### config.mk
export PLATFORM = ihp-sg13g2
export DESIGN_NAME = cla_serial_add32
export DESIGN_NICKNAME = d
export VERILOG_FILES = /design/src/rtl/cla_serial_add32.sv
export SDC_FILE = /design/constraint.sdc
export NUM_CORES = 1
export LEC_CHECK = 0
export ABC_AREA = 0
export BUFFER_PORTS_ARGS = -buffer_cell sg13g2_buf_1
export CORE_AREA = 17 17 131 178
export CTS_CLUSTER_SIZE = 7
export DETAILED_ROUTE_END_ITERATION = 10
export DIE_AREA = 0 0 148 195
export PLACE_DENSITY = 0.86
export RECOVER_POWER = 100
export SYNTH_ARGS = -nofsm -noshare
export SYNTH_HDL_FRONTEND = slang
export SYNTH_SLANG_ARGS = --single-unit
export TNS_END_PERCENT = 50
### constraint.sdc
create_clock -name clk -period 2.06 [get_ports clk]
set_clock_uncertainty 0.2 [all_clocks]
set_input_delay 0.206 -clock clk [delete_from_list [all_inputs] [get_ports clk]]
set_output_delay 0.206 -clock clk [all_outputs]
set_load 0.02 [all_outputs]
### src/rtl/cla_serial_add32.sv
// Nibble-serial adder/subtractor: one 4-bit carry-lookahead slice is reused
// once per nibble, so a WIDTH-bit operation takes WIDTH/4 RUN cycles.
// WIDTH must be a multiple of 4 and at least 8.

// 4-bit carry-lookahead slice with group propagate/generate outputs.
module cla_serial_add32_cla4 (
  input  logic [3:0] a_i,
  input  logic [3:0] b_i,
  input  logic       cin_i,
  output logic [3:0] sum_o,
  output logic       p_o,
  output logic       g_o
);
  logic [3:0] p, g, c;

  // Lookahead carries, group P/G and sum bits.
  always_comb begin
    p     = a_i ^ b_i;
    g     = a_i & b_i;
    c[0]  = cin_i;
    c[1]  = g[0] | (p[0] & cin_i);
    c[2]  = g[1] | (p[1] & g[0]) | (p[1] & p[0] & cin_i);
    c[3]  = g[2] | (p[2] & g[1]) | (p[2] & p[1] & g[0]) | (p[2] & p[1] & p[0] & cin_i);
    sum_o = p ^ c;
    p_o   = &p;
    g_o   = g[3] | (p[3] & g[2]) | (p[3] & p[2] & g[1]) | (p[3] & p[2] & p[1] & g[0]);
  end
endmodule

module cla_serial_add32 #(
  parameter int WIDTH = 32
) (
  input  logic             clk,
  input  logic             rst_n,
  input  logic             start,
  input  logic             sub,
  input  logic [WIDTH-1:0] a,
  input  logic [WIDTH-1:0] b,
  output logic             busy,
  output logic             done,
  output logic [WIDTH-1:0] sum,
  output logic             cout,
  output logic             ovf
);
  localparam int NNIB = WIDTH / 4;
  localparam int CW   = (NNIB > 1) ? $clog2(NNIB) : 1;
  localparam logic [CW-1:0] LAST = CW'(NNIB - 1);

  typedef enum logic [1:0] {IDLE, RUN, DONE} state_t;

  state_t           state_q, state_d;
  logic [WIDTH-1:0] a_q, a_d, b_q, b_d, work_q, work_d;
  logic [WIDTH-1:0] sum_q, sum_d;
  logic             carry_q, carry_d;
  logic [CW-1:0]    cnt_q, cnt_d;
  logic             a_msb_q, a_msb_d, b_msb_q, b_msb_d;
  logic             cout_q, cout_d, ovf_q, ovf_d;

  logic [3:0]       nib_sum;
  logic             grp_p, grp_g, carry_nxt;
  logic [WIDTH-1:0] b_eff;

  cla_serial_add32_cla4 u_slice (
    .a_i   (a_q[3:0]),
    .b_i   (b_q[3:0]),
    .cin_i (carry_q),
    .sum_o (nib_sum),
    .p_o   (grp_p),
    .g_o   (grp_g)
  );

  // Subtraction is a + ~b + 1; the +1 enters as the initial carry.
  assign b_eff     = sub ? ~b : b;
  assign carry_nxt = grp_g | (grp_p & carry_q);

  // Next-state and datapath updates; everything holds unless written.
  always_comb begin
    state_d = state_q;
    a_d     = a_q;
    b_d     = b_q;
    work_d  = work_q;
    carry_d = carry_q;
    cnt_d   = cnt_q;
    a_msb_d = a_msb_q;
    b_msb_d = b_msb_q;
    sum_d   = sum_q;
    cout_d  = cout_q;
    ovf_d   = ovf_q;
    case (state_q)
      IDLE, DONE: begin
        if (start) begin
          a_d     = a;
          b_d     = b_eff;
          carry_d = sub;
          cnt_d   = '0;
          work_d  = '0;
          a_msb_d = a[WIDTH-1];
          b_msb_d = b_eff[WIDTH-1];
          state_d = RUN;
        end else begin
          state_d = IDLE;
        end
      end
      RUN: begin
        // Result nibbles enter from the top, so after NNIB steps the LSB
        // nibble has reached bit 0.
        work_d  = {nib_sum, work_q[WIDTH-1:4]};
        a_d     = {4'b0, a_q[WIDTH-1:4]};
        b_d     = {4'b0, b_q[WIDTH-1:4]};
        carry_d = carry_nxt;
        cnt_d   = cnt_q + 1'b1;
        if (cnt_q == LAST) begin
          sum_d   = {nib_sum, work_q[WIDTH-1:4]};
          cout_d  = carry_nxt;
          ovf_d   = (a_msb_q == b_msb_q) & (nib_sum[3] != a_msb_q);
          cnt_d   = '0;
          state_d = DONE;
        end
      end
      default: state_d = IDLE;
    endcase
  end

  // State register.
  always_ff @(posedge clk or negedge rst_n) begin
    if (!rst_n) state_q <= IDLE;
    else        state_q <= state_d;
  end

  // Datapath and result registers.
  always_ff @(posedge clk or negedge rst_n) begin
    if (!rst_n) begin
      a_q     <= '0;
      b_q     <= '0;
      work_q  <= '0;
      carry_q <= 1'b0;
      cnt_q   <= '0;
      a_msb_q <= 1'b0;
      b_msb_q <= 1'b0;
      sum_q   <= '0;
      cout_q  <= 1'b0;
      ovf_q   <= 1'b0;
    end else begin
      a_q     <= a_d;
      b_q     <= b_d;
      work_q  <= work_d;
      carry_q <= carry_d;
      cnt_q   <= cnt_d;
      a_msb_q <= a_msb_d;
      b_msb_q <= b_msb_d;
      sum_q   <= sum_d;
      cout_q  <= cout_d;
      ovf_q   <= ovf_d;
    end
  end

  assign busy = (state_q == RUN);
  assign done = (state_q == DONE);
  assign sum  = sum_q;
  assign cout = cout_q;
  assign ovf  = ovf_q;
endmodule

==> out/summary.txt, run 1 <==
WORST SETUP PATH
----------------------------------------------------------------------------------------
Worst path top cell family by delay                                         buffers and inverters
Worst setup SP type                                                             register
Logic depth of the worst register-to-register path                                     7
Crit Path Category                                                            reg -> reg
Worst path required time                                                         2.10 ns
Max stage delay cell, worst path                                                   buf_1
Biggest fanout along the worst timing path                                             8
Buffers & Inverters on Critical Path                                                   4
Levels on crit path                                                                    7
Maximum single-stage delay on the critical path                                  0.22 ns
CP cell instances                                                           nand2b_1 > inv_1 > buf_1 > buf_1 > buf_1 > a22oi_1 > nand2_1
Register-to-register path setup slack                                            0.49 ns
Most frequent CP cell                                                              buf_1
Element type at the critical path end                                           register
Worst Path Arrival                                                               1.61 ns

LOGIC SYNTHESIS
----------------------------------------------------------------------------------------
Syn Inst Count                                                                       531
Mapped Area                                                                  0.01055 mm2
Number of register bits inferred by synthesis                                        134
Yosys warns                                                                            1
Count of different cell masters after synthesis                                       23
Total nets after synthesis                                                           599
Share of the yosys chip area belonging to registers                               0.6225
Average footprint of a synthesized cell                                        19.87 um2

FLOORPLAN
----------------------------------------------------------------------------------------
Placeable Area                                                               0.01798 mm2
Number of top-level design ports                                                     104
Number of tap cells added at floorplan                                                 0
Die extent in x                                                                   148 um
Count of standard-cell rows                                                           42
Initial cell density of the core                                                  0.5866
Die footprint                                                                0.02886 mm2
Die outline height                                                                195 um

CELLS AND AREA
----------------------------------------------------------------------------------------
Net total in the final layout                                                        852
Fillcell total                                                                       610
Most common library cell in the layout ignoring fill and taps                      buf_1
Commonest non-fill, non-tap cells in the layout                             buf_1 (178), dfrbpq_1 (134), nand2_1 (120)
Antenna diode count                                                                    0
Post-layout instance count excluding filler cells                                    788
Relative area change from synthesis to final layout                               33.18%
Layout cell share with drive strength beyond 1                                   0.06218

GRT
----------------------------------------------------------------------------------------
Vias in the first global route                                                      4994
First-pass GRT wire length                                                      34700 um
GRT Total Usage                                                                   0.1053
Initial antenna violation count                                                        0
Total congestion overflow                                                              0
Maximum number of pins on one net before global-route repair                          17

STA
----------------------------------------------------------------------------------------
Final hold violation count                                                             0
Portion of the clock cycle consumed by the worst path in the final layout         0.7631
Total negative slack for setup checks                                               0 ns
Max Clk Rate                                                                   636.2 MHz
Worst rel slew slack                                                              0.8849
Pins over their fanout limit                                                           1
Unrepaired setup endpoints after global routing                                       no
Setup violators final                                                                  0
Actual transition at the worst max-transition pin                              0.2885 ns
Max-slew violation count                                                               0
Minimum clock period after layout                                               1.572 ns

OUTCOME
----------------------------------------------------------------------------------------
Result of the run                                                           finished with violations
Violated checks                                                             fanout limit

CLOCK TREE
----------------------------------------------------------------------------------------
Clock latency on the worst-skew pair                                             0.37 ns
Resized Gates After CTS                                                                0
Clock tree from TritonCTS                                                           done
Clock sink total                                                                     134
Post-CTS setup repair buffer count                                                     0
Clock transition at the registers of the reported paths                          0.02 ns
H-Tree Depth                                                                           5
CTS Root Cell                                                                      buf_8
Max Root-Sink Buffers                                                                  3
Clock buffers created by TritonCTS                                                    49

PLACE
----------------------------------------------------------------------------------------
Inst Count DP                                                                        669
Number of port buffers                                                               103
Post-detail-place hpwl                                                          14460 um
Global placer's final weighted congestion                                         0.5327

DETAILED ROUTING
----------------------------------------------------------------------------------------
Number of nets still failing antenna checks after routing                              0
Total number of vias                                                                4979
Iteration count of the initial detailed-routing pass                                   5
Detailed-route vias per instance                                                   6.319
Drt initial violations                                                               425
Per-cell routed wire length                                                     27.90 um
Drc violations                                                                         0
Routed Wire Length                                                              21990 um

POWER AND IR DROP
----------------------------------------------------------------------------------------
Maximum vdd ir drop                                                             12880 uV
Pleak                                                                           386.6 nW
Power density over the cells                                                791.1 mW/mm2

MIN PATH
----------------------------------------------------------------------------------------
Cells on Worst Hold Path                                                               4
Worst Hold Class                                                               in -> reg

FLOW RUN
----------------------------------------------------------------------------------------
# Max-Cap Violations                                                                   0

-- report_power, final --
group          switching, mW  internal (mW)  total (mW)
Clock                  0.941           2.31        3.25
Sequential             0.506           5.11        5.62
Combinational           1.30          0.941        2.25
-- sequential cells by signal (all words and copies together) (netlist names) --
register / flops
a_msb_q: 1
a_q: 32
b_msb_q: 1
b_q: 32
carry_q: 1
cnt_q: 3
cout: 1
ovf: 1
state_q: 2
sum: 32
work_q: 28
-- metrics by stage --
stage | setup slack, ns | util | power, mW | hold WS (ns) | instance area, um2
after floorplan | 0.7376 | - | 7.030 | 0.06703 | 10550
after global placement | 0.5430 | 0.6378 | 7.564 | 0.07648 | 11470
after detailed placement | 0.4738 | 0.6378 | 7.724 | 0.07899 | 11470
after CTS | 0.5005 | 0.7814 | 11.09 | 0.007693 | 14050
after global routing | 0.3680 | 0.7812 | 11.61 | 0.03307 | 14050
final | 0.4881 | 0.7812 | 11.11 | 0.01128 | 14050
-- repair_timing --
| item | 4_1_cts | 5_1_grt |
|---|---|---|
| endpoints found under the setup margin | 0 | 0 |
| hold buffers | 64 | 0 |
| endpoints found under the hold margin | 65 | 0 |
-- kinds of logic (layout without fill, tap and decap cells) --
| logic type | count (synthesis) | in the layout | share of synthesized area |
|---|---|---|---|
| AO/OA/AOI/OAI | 110 | 110 | 0.1125 |
| XOR/XNOR | 41 | 41 | 0.05643 |
| buffers and inverters | 76 | 333 | 0.05402 |
| flip-flops | 134 | 134 | 0.6225 |
| multiplexers | 33 | 33 | 0.05678 |
| AND/OR/NAND/NOR | 137 | 137 | 0.09773 |
-- per-layer routing --
metal	up-vias	wire, um	share of wire	global-route usage
Metal4	7	1732	0.079	0.01036
Metal2	2276	12610	0.57	0.3044
Metal3	252	7602	0.35	0.1265
Metal5	-	44	0.0020	0
Metal1	2444	-	-	-
-- worst paths after layout --
path,endpoint,startpoint
min in group asynchronous,sum[3],rst_n
hold / removal,a_q[23],start
max in group asynchronous,b_q[15],rst_n
setup / recovery,a_q[9],state_q[0]
setup reg to reg,a_q[9],state_q[0]
hold reg to reg,a_q[6],a_q[6]
-- worst min-delay path, cell delays in order --
cell and delay, ns:
buf_1 0.05, nor2b_1 0.14, a22oi_1 0.10, nand2_1 0.05
-- Yosys cell counts (all sizes together) --
master	n	area share
nor2b	2	0.0017
or4	1	0.0014
nand2	120	0.083
nor2	3	0.0021
nand4	1	0.0010
nand2b	1	0.00086
and2	1	0.00086
mux2	33	0.057
a21o	5	0.0060
buf	40	0.035
and3	1	0.0012
xnor2	6	0.0083
a221oi	2	0.0028
nand3	4	0.0034
inv	36	0.019
o21ai	9	0.0077
a21oi	4	0.0034
a22oi	90	0.093
xor2	35	0.048
dfrbpq	134	0.62
or2	3	0.0026
-- area by class of cell --
type | count | area (um2) | share of cell area
Multi-Input combinational cell | 321 | 3415 | 0.2431
Sequential cell | 134 | 6565 | 0.4673
Inverter | 36 | 196.0 | 0.01395
Clock inverter | 6 | 32.66 | 0.002325
Clock buffer | 49 | 1504 | 0.1071
Timing Repair Buffer | 242 | 2337 | 0.1663
Note: power is estimated with default switching activity, not from simulation.
==> run 2, diff against run 1 <==
ABC_AREA = 1   (was 0)
CORE_AREA = 17 17 136 186   (was 17 17 131 178)
DIE_AREA = 0 0 153 203   (was 0 0 148 195)
PLACE_DENSITY = 0.81   (was 0.86)
clock period = 1.6 ns   (was 2.06 ns; I/O delays follow)
==> out/summary.txt, run 2 <==
OUTCOME
----------------------------------------------------------------------------------------
Result of the run                                                           finished with violations
Violated checks                                                             fanout limit

DETAILED ROUTING
----------------------------------------------------------------------------------------
Per-cell routed wire length                                                     26.30 um
Iteration count of the initial detailed-routing pass                                   5
Drc violations                                                                         0
Detailed-route vias per instance                                                   6.225
Drt initial violations                                                               377
Total number of vias                                                                5540
Routed Wire Length                                                              23410 um
Number of nets still failing antenna checks after routing                              0

STA
----------------------------------------------------------------------------------------
Worst rel slew slack                                                              0.9024
Pins over their fanout limit                                                           1
Max-slew violation count                                                               0
Max Clk Rate                                                                   653.7 MHz
Hold slack final                                                              0.08543 ns
Unrepaired setup endpoints after global routing                                       no
Final hold violation count                                                             0
Setup violators final                                                                  0
Total negative slack for setup checks                                               0 ns
Minimum clock period after layout                                               1.530 ns
Portion of the clock cycle consumed by the worst path in the final layout         0.9561
Actual transition at the worst max-transition pin                              0.2447 ns

MIN PATH
----------------------------------------------------------------------------------------
Cells on Worst Hold Path                                                               2
Min-delay src                                                                    sum[17]
Worst Hold Endpoint                                                              sum[17]
Worst Hold Class                                                              reg -> reg

LOGIC SYNTHESIS
----------------------------------------------------------------------------------------
Yosys warns                                                                            1
Average footprint of a synthesized cell                                        17.88 um2
Cell taking the most area after synthesis                                       dfrbpq_1
Library cell with the highest instance count after synthesis                    dfrbpq_1
Total nets after synthesis                                                           675
Count of different cell masters after synthesis                                       24
Syn Inst Count                                                                       607
Top cells by instance count after synthesis                                 dfrbpq_1 (134), o21ai_1 (126), nand2_1 (112)
Share of the yosys chip area belonging to registers                               0.6048
Mapped Area                                                                  0.01086 mm2
Leading register cell type out of synthesis                                     dfrbpq_1
Top area cells in the synthesized netlist                                   dfrbpq_1 (60%), o21ai_1 (11%), nand2_1 (7.5%)
Number of register bits inferred by synthesis                                        134
Portion of synthesized cell area occupied by the leading cell type                0.6048

CELLS AND AREA
----------------------------------------------------------------------------------------
Most common library cell in the layout ignoring fill and taps                      buf_1
Area of the multi-input gates                                               0.003335 mm2
Register cell area after layout                                             0.006565 mm2
Commonest non-fill, non-tap cells in the layout                             buf_1 (187), dfrbpq_1 (134), o21ai_1 (126)
Net total in the final layout                                                        954
Fillcell total                                                                       763
Antenna diode count                                                                    0
Layout cell share with drive strength beyond 1                                   0.07978
Post-layout instance count excluding filler cells                                    890
Relative area change from synthesis to final layout                               33.68%

POWER AND IR DROP
----------------------------------------------------------------------------------------
Final total power                                                               15.06 mW
Pleak                                                                           465.2 nW
Maximum vdd ir drop                                                             13780 uV
Power density over the cells                                                 1038 mW/mm2

FLOORPLAN
----------------------------------------------------------------------------------------
Initial cell density of the core                                                  0.5505
Die footprint                                                                0.03106 mm2
Die extent in x                                                                   153 um
Number of tap cells added at floorplan                                                 0
Die outline height                                                                203 um
Placeable Area                                                               0.01972 mm2
Count of standard-cell rows                                                           44
Number of top-level design ports                                                     104

CLOCK TREE
----------------------------------------------------------------------------------------
Clock transition at the registers of the reported paths                          0.03 ns
Clock buffers created by TritonCTS                                                    49
CTS Root Cell                                                                      buf_8
Clock tree from TritonCTS                                                           done
Clock latency on the worst-skew pair                                             0.37 ns
Post-CTS setup repair buffer count                                                     0
Clock sink total                                                                     134
Max Root-Sink Buffers                                                                  3
H-Tree Depth                                                                           5

PLACE
----------------------------------------------------------------------------------------
Post-detail-place hpwl                                                          15460 um
Global placer's final weighted congestion                                         0.5180
Number of port buffers                                                               103
Inst Count DP                                                                        762

WORST SETUP PATH
----------------------------------------------------------------------------------------
Logic depth of the worst register-to-register path                                     6
Register-to-register path setup slack                                            0.10 ns
Worst Path Arrival                                                               1.58 ns
Worst path required time                                                         1.65 ns
Worst setup SP type                                                            input pin
Element type at the critical path end                                           register
Worst reg2reg path startpoint                                                 state_q[0]
Crit Path Category                                                             in -> reg
Crit Reg-Reg Endpoint                                                            a_q[27]
Origin of the worst setup path                                                       sub
Biggest fanout along the worst timing path                                             8

GRT
----------------------------------------------------------------------------------------
Total congestion overflow                                                              0
Initial antenna violation count                                                        0
Vias in the first global route                                                      5508
First-pass GRT wire length                                                      37200 um
GRT Total Usage                                                                   0.1044
Maximum number of pins on one net before global-route repair                          17

FLOW RUN
----------------------------------------------------------------------------------------
# Max-Cap Violations                                                                   0

-- run 2: changes by cell type after synthesis, moves of 8 or more --
cell / before / now
nand3_1: 4 / 19
inv_1: 36 / 65
buf_1: 26 / 17
mux2_1: 33 / 5
nand2_1: 120 / 112
xnor2_1: 6 / 16
a22oi_1: 90 / 41
o21ai_1: 9 / 126
xor2_1: 35 / 3
a21oi_1: 4 / 20
-- run 2: critical path: stages --
cell and delay [ns]:
dlygate4sd3_1 0.34, buf_1 0.17, buf_8 0.13, buf_1 0.17, a21oi_1 0.11, o21ai_1 0.05
dlygate4sd3_1 0.38, nand3_1 0.06
-- run 2: report_power, final --
part / switching, mW / internal [mW] / total [mW]
logic: 2.28 / 1.36 / 3.64
clock network: 1.22 / 2.97 / 4.19
registers: 0.565 / 6.66 / 7.22
total: 4.07 / 11.0 / 15.1
-- run 2: final cells by class --
cell class,instances,share of cell area
multi-input combinational,363,0.2298
inverter,70,0.02788
clock buffer,49,0.1037
clock inverter,6,0.002251
sequential,134,0.4524
timing repair buffer,268,0.1840
-- run 2: through the flow --
step | util | cell area (um2) | worst slack, ns
detailed placement | 0.5996 | 11820 | 0.1448
CTS | 0.7379 | 14550 | 0.1036
floorplan | - | 10860 | 0.4653
finish | 0.7359 | 14510 | 0.07018
global route | 0.7359 | 14510 | 0.02105
global placement | 0.5996 | 11820 | 0.1832
-- run 2: worst max path at each step --
| stage | end | slack (ns) | cells past startpoint |
|---|---|---|---|
| after floorplan | sum[28] | 0.47 | 12 |
| after global placement | b_q[21] | 0.18 | 7 |
| after detailed placement | b_q[21] | 0.14 | 7 |
| after CTS | b_q[27] | 0.10 | 8 |
| after global routing | sum[5] | 0.02 | 10 |
| final | b_q[27] | 0.07 | 8 |
-- run 2: cells by family (layout without fill, tap and decap cells) --
| kind of cell | after synthesis | after routing | synth area share |
|---|---|---|---|
| xor gates and xnor gates | 19 | 19 | 0.02541 |
| and+or+nand+nor | 151 | 151 | 0.1095 |
| buffers and inverters | 110 | 393 | 0.08776 |
| AOI/OAI and AO/OA | 188 | 188 | 0.1642 |
| DFF | 134 | 134 | 0.6048 |
| muxes | 5 | 5 | 0.008358 |
-- run 2: layer usage --
metal	track usage	vias up	wire length [um]
Metal1	-	2692	-
Metal2	0.2908	2552	12730
Metal3	0.1358	289	8628
Metal4	0.01121	7	2022
Metal5	0	-	24
-- run 2: repair_timing --
action	4_1_cts	5_1_grt
resized for setup	0	3
endpoints found under the setup margin	0	4
hold endpoints to repair	67	0
hold buffers	73	0
==> run 3, diff against run 2 <==
PLACE_DENSITY = 0.89   (was 0.81)
==> out/summary.txt, run 3 (synthesized netlist as in run 2, its figures left out) <==
OUTCOME
----------------------------------------------------------------------------------------
Result of the run                                                           finished with violations
Violated checks                                                             fanout limit

POWER AND IR DROP
----------------------------------------------------------------------------------------
Maximum vdd ir drop                                                             14330 uV
Final total power                                                               14.96 mW
Pleak                                                                           472.8 nW
Power density over the cells                                                 1044 mW/mm2

FLOORPLAN
----------------------------------------------------------------------------------------
Die footprint                                                                0.03106 mm2
Die outline height                                                                203 um
Count of standard-cell rows                                                           44
Die extent in x                                                                   153 um
Initial cell density of the core                                                  0.5505
Number of top-level design ports                                                     104
Number of tap cells added at floorplan                                                 0
Placeable Area                                                               0.01972 mm2

STA
----------------------------------------------------------------------------------------
Pins over their fanout limit                                                           1
Unrepaired setup endpoints after global routing                                       no
Actual transition at the worst max-transition pin                              0.2631 ns
Minimum clock period after layout                                               1.507 ns
Setup violators final                                                                  0
Portion of the clock cycle consumed by the worst path in the final layout         0.9418
Max-slew violation count                                                               0
Total negative slack for setup checks                                               0 ns
Worst rel slew slack                                                              0.8951
Max Clk Rate                                                                   663.7 MHz
Final hold violation count                                                             0

MIN PATH
----------------------------------------------------------------------------------------
Min-delay src                                                                    sum[23]
Worst Hold Endpoint                                                              sum[23]
Cells on Worst Hold Path                                                               2
Worst Hold Class                                                              reg -> reg

WORST SETUP PATH
----------------------------------------------------------------------------------------
Crit Reg-Reg Endpoint                                                            b_q[14]
Worst path top cell family by delay                                         buffers and inverters
Crit Path Category                                                            reg -> reg
Worst reg2reg path startpoint                                                 state_q[0]
Register-to-register path setup slack                                            0.09 ns
Logic depth of the worst register-to-register path                                     7
Worst path required time                                                         1.64 ns
Most frequent CP cell                                                              buf_1
Max stage delay cell, worst path                                                   buf_1
Worst Path Arrival                                                               1.55 ns
Worst setup SP type                                                             register
Biggest fanout along the worst timing path                                             8
Element type at the critical path end                                           register
Maximum single-stage delay on the critical path                                  0.21 ns
Buffers & Inverters on Critical Path                                                   4
CP cell instances                                                           inv_1 > nor2_2 > buf_1 > buf_1 > buf_1 > nand2_1 > nand3_1

DETAILED ROUTING
----------------------------------------------------------------------------------------
Iteration count of the initial detailed-routing pass                                   5
Drc violations                                                                         0
Routed Wire Length                                                              23380 um
Drt initial violations                                                               391
Number of nets still failing antenna checks after routing                              0
Per-cell routed wire length                                                     26.68 um
Detailed-route vias per instance                                                   6.135
Total number of vias                                                                5374

CELLS AND AREA
----------------------------------------------------------------------------------------
Antenna diode count                                                                    0
Commonest non-fill, non-tap cells in the layout                             buf_1 (183), dfrbpq_1 (134), o21ai_1 (126)
Relative area change from synthesis to final layout                               31.96%
Net total in the final layout                                                        940
Most common library cell in the layout ignoring fill and taps                      buf_1
Fillcell total                                                                       782
Layout cell share with drive strength beyond 1                                   0.07306

GRT
----------------------------------------------------------------------------------------
Total congestion overflow                                                              0
Maximum number of pins on one net before global-route repair                          17
Vias in the first global route                                                      5354
First-pass GRT wire length                                                      37390 um
GRT Total Usage                                                                   0.1040
Initial antenna violation count                                                        0

CLOCK TREE
----------------------------------------------------------------------------------------
H-Tree Depth                                                                           5
Resized Gates After CTS                                                                0
Clock sink total                                                                     134
Clock transition at the registers of the reported paths                          0.02 ns
Clock buffers created by TritonCTS                                                    49
CTS Root Cell                                                                      buf_8
Clock latency on the worst-skew pair                                             0.36 ns
Max Root-Sink Buffers                                                                  3
Clock tree from TritonCTS                                                           done

PLACE
----------------------------------------------------------------------------------------
Post-detail-place hpwl                                                          15470 um
Global placer's final weighted congestion                                         0.5192
Number of port buffers                                                               103

FLOW RUN
----------------------------------------------------------------------------------------
# Max-Cap Violations                                                                   0

## run 3: cell types whose count changed in the layout (fill, tap and decap cells not counted), moves of 2 or more
| cell | before | now |
|---|---|---|
| buf_1 | 187 | 183 |
| buf_2 | 4 | 1 |
| buf_8 | 36 | 34 |
| dlygate4sd3_1 | 73 | 69 |
| nor2_1 | 4 | 6 |
| nor2_2 | 5 | 3 |
## run 3: worst max path at each step
stage / startpoint / endpoint / slack, ns / cells past startpoint
after floorplan: state_q[0] / sum[28] / 0.47 / 12
after global placement: state_q[0] / b_q[12] / 0.31 / 7
after detailed placement: state_q[0] / work_q[5] / 0.22 / 7
after CTS: sub / b_q[22] / 0.18 / 7
after global routing: state_q[0] / b_q[14] / 0.03 / 7
final: state_q[0] / b_q[14] / 0.09 / 7
## run 3: where the power goes
group / switching, mW / internal, mW
clock network: 1.22 / 2.97
registers: 0.557 / 6.66
logic: 2.28 / 1.27
## run 3: per-layer routing
layer   wire [um]  vias up  share of wire  GRT usage
Metal4       1060        0          0.045   0.002038
Metal2      13520     2510           0.58     0.2982
Metal3       8792      202           0.38     0.1354
Metal1          -     2662              -          -
Metal5          0        -              0          0
## run 3: area by class of cell
cell class / count / area [um2] / share of cell area
clock inverter: 6 / 32.66 / 0.002280
timing repair buffer: 254 / 2488 / 0.1737
inverter: 70 / 404.6 / 0.02825
multi-input combinational: 363 / 3331 / 0.2326
clock buffer: 49 / 1504 / 0.1050
sequential: 134 / 6565 / 0.4583
## run 3: repair_timing
action	in CTS	in global routing
setup buffers	0	0
hold buffers	69	0
hold endpoints to repair	71	0
## run 3: worst reg2reg max path: cells and delay by family (launching register included)
kind | cells | stage delay, ns
flops | 1 | 0.18
buf+inv | 4 | 0.68
simple gates | 3 | 0.32
## run 3: through the flow
step                      hold WS (ns)  cells  utilization  worst slack [ns]  instance area, um2
after floorplan                0.05701    607            -            0.4653               10860
after global placement         0.07634    752       0.5944            0.3068               11720
after detailed placement       0.08039    752       0.5944            0.2226               11720
after CTS                      0.08851    876       0.7295            0.1799               14380
after global routing           0.09670    876       0.7264           0.03068               14320
final                          0.08643    876       0.7264           0.09318               14320
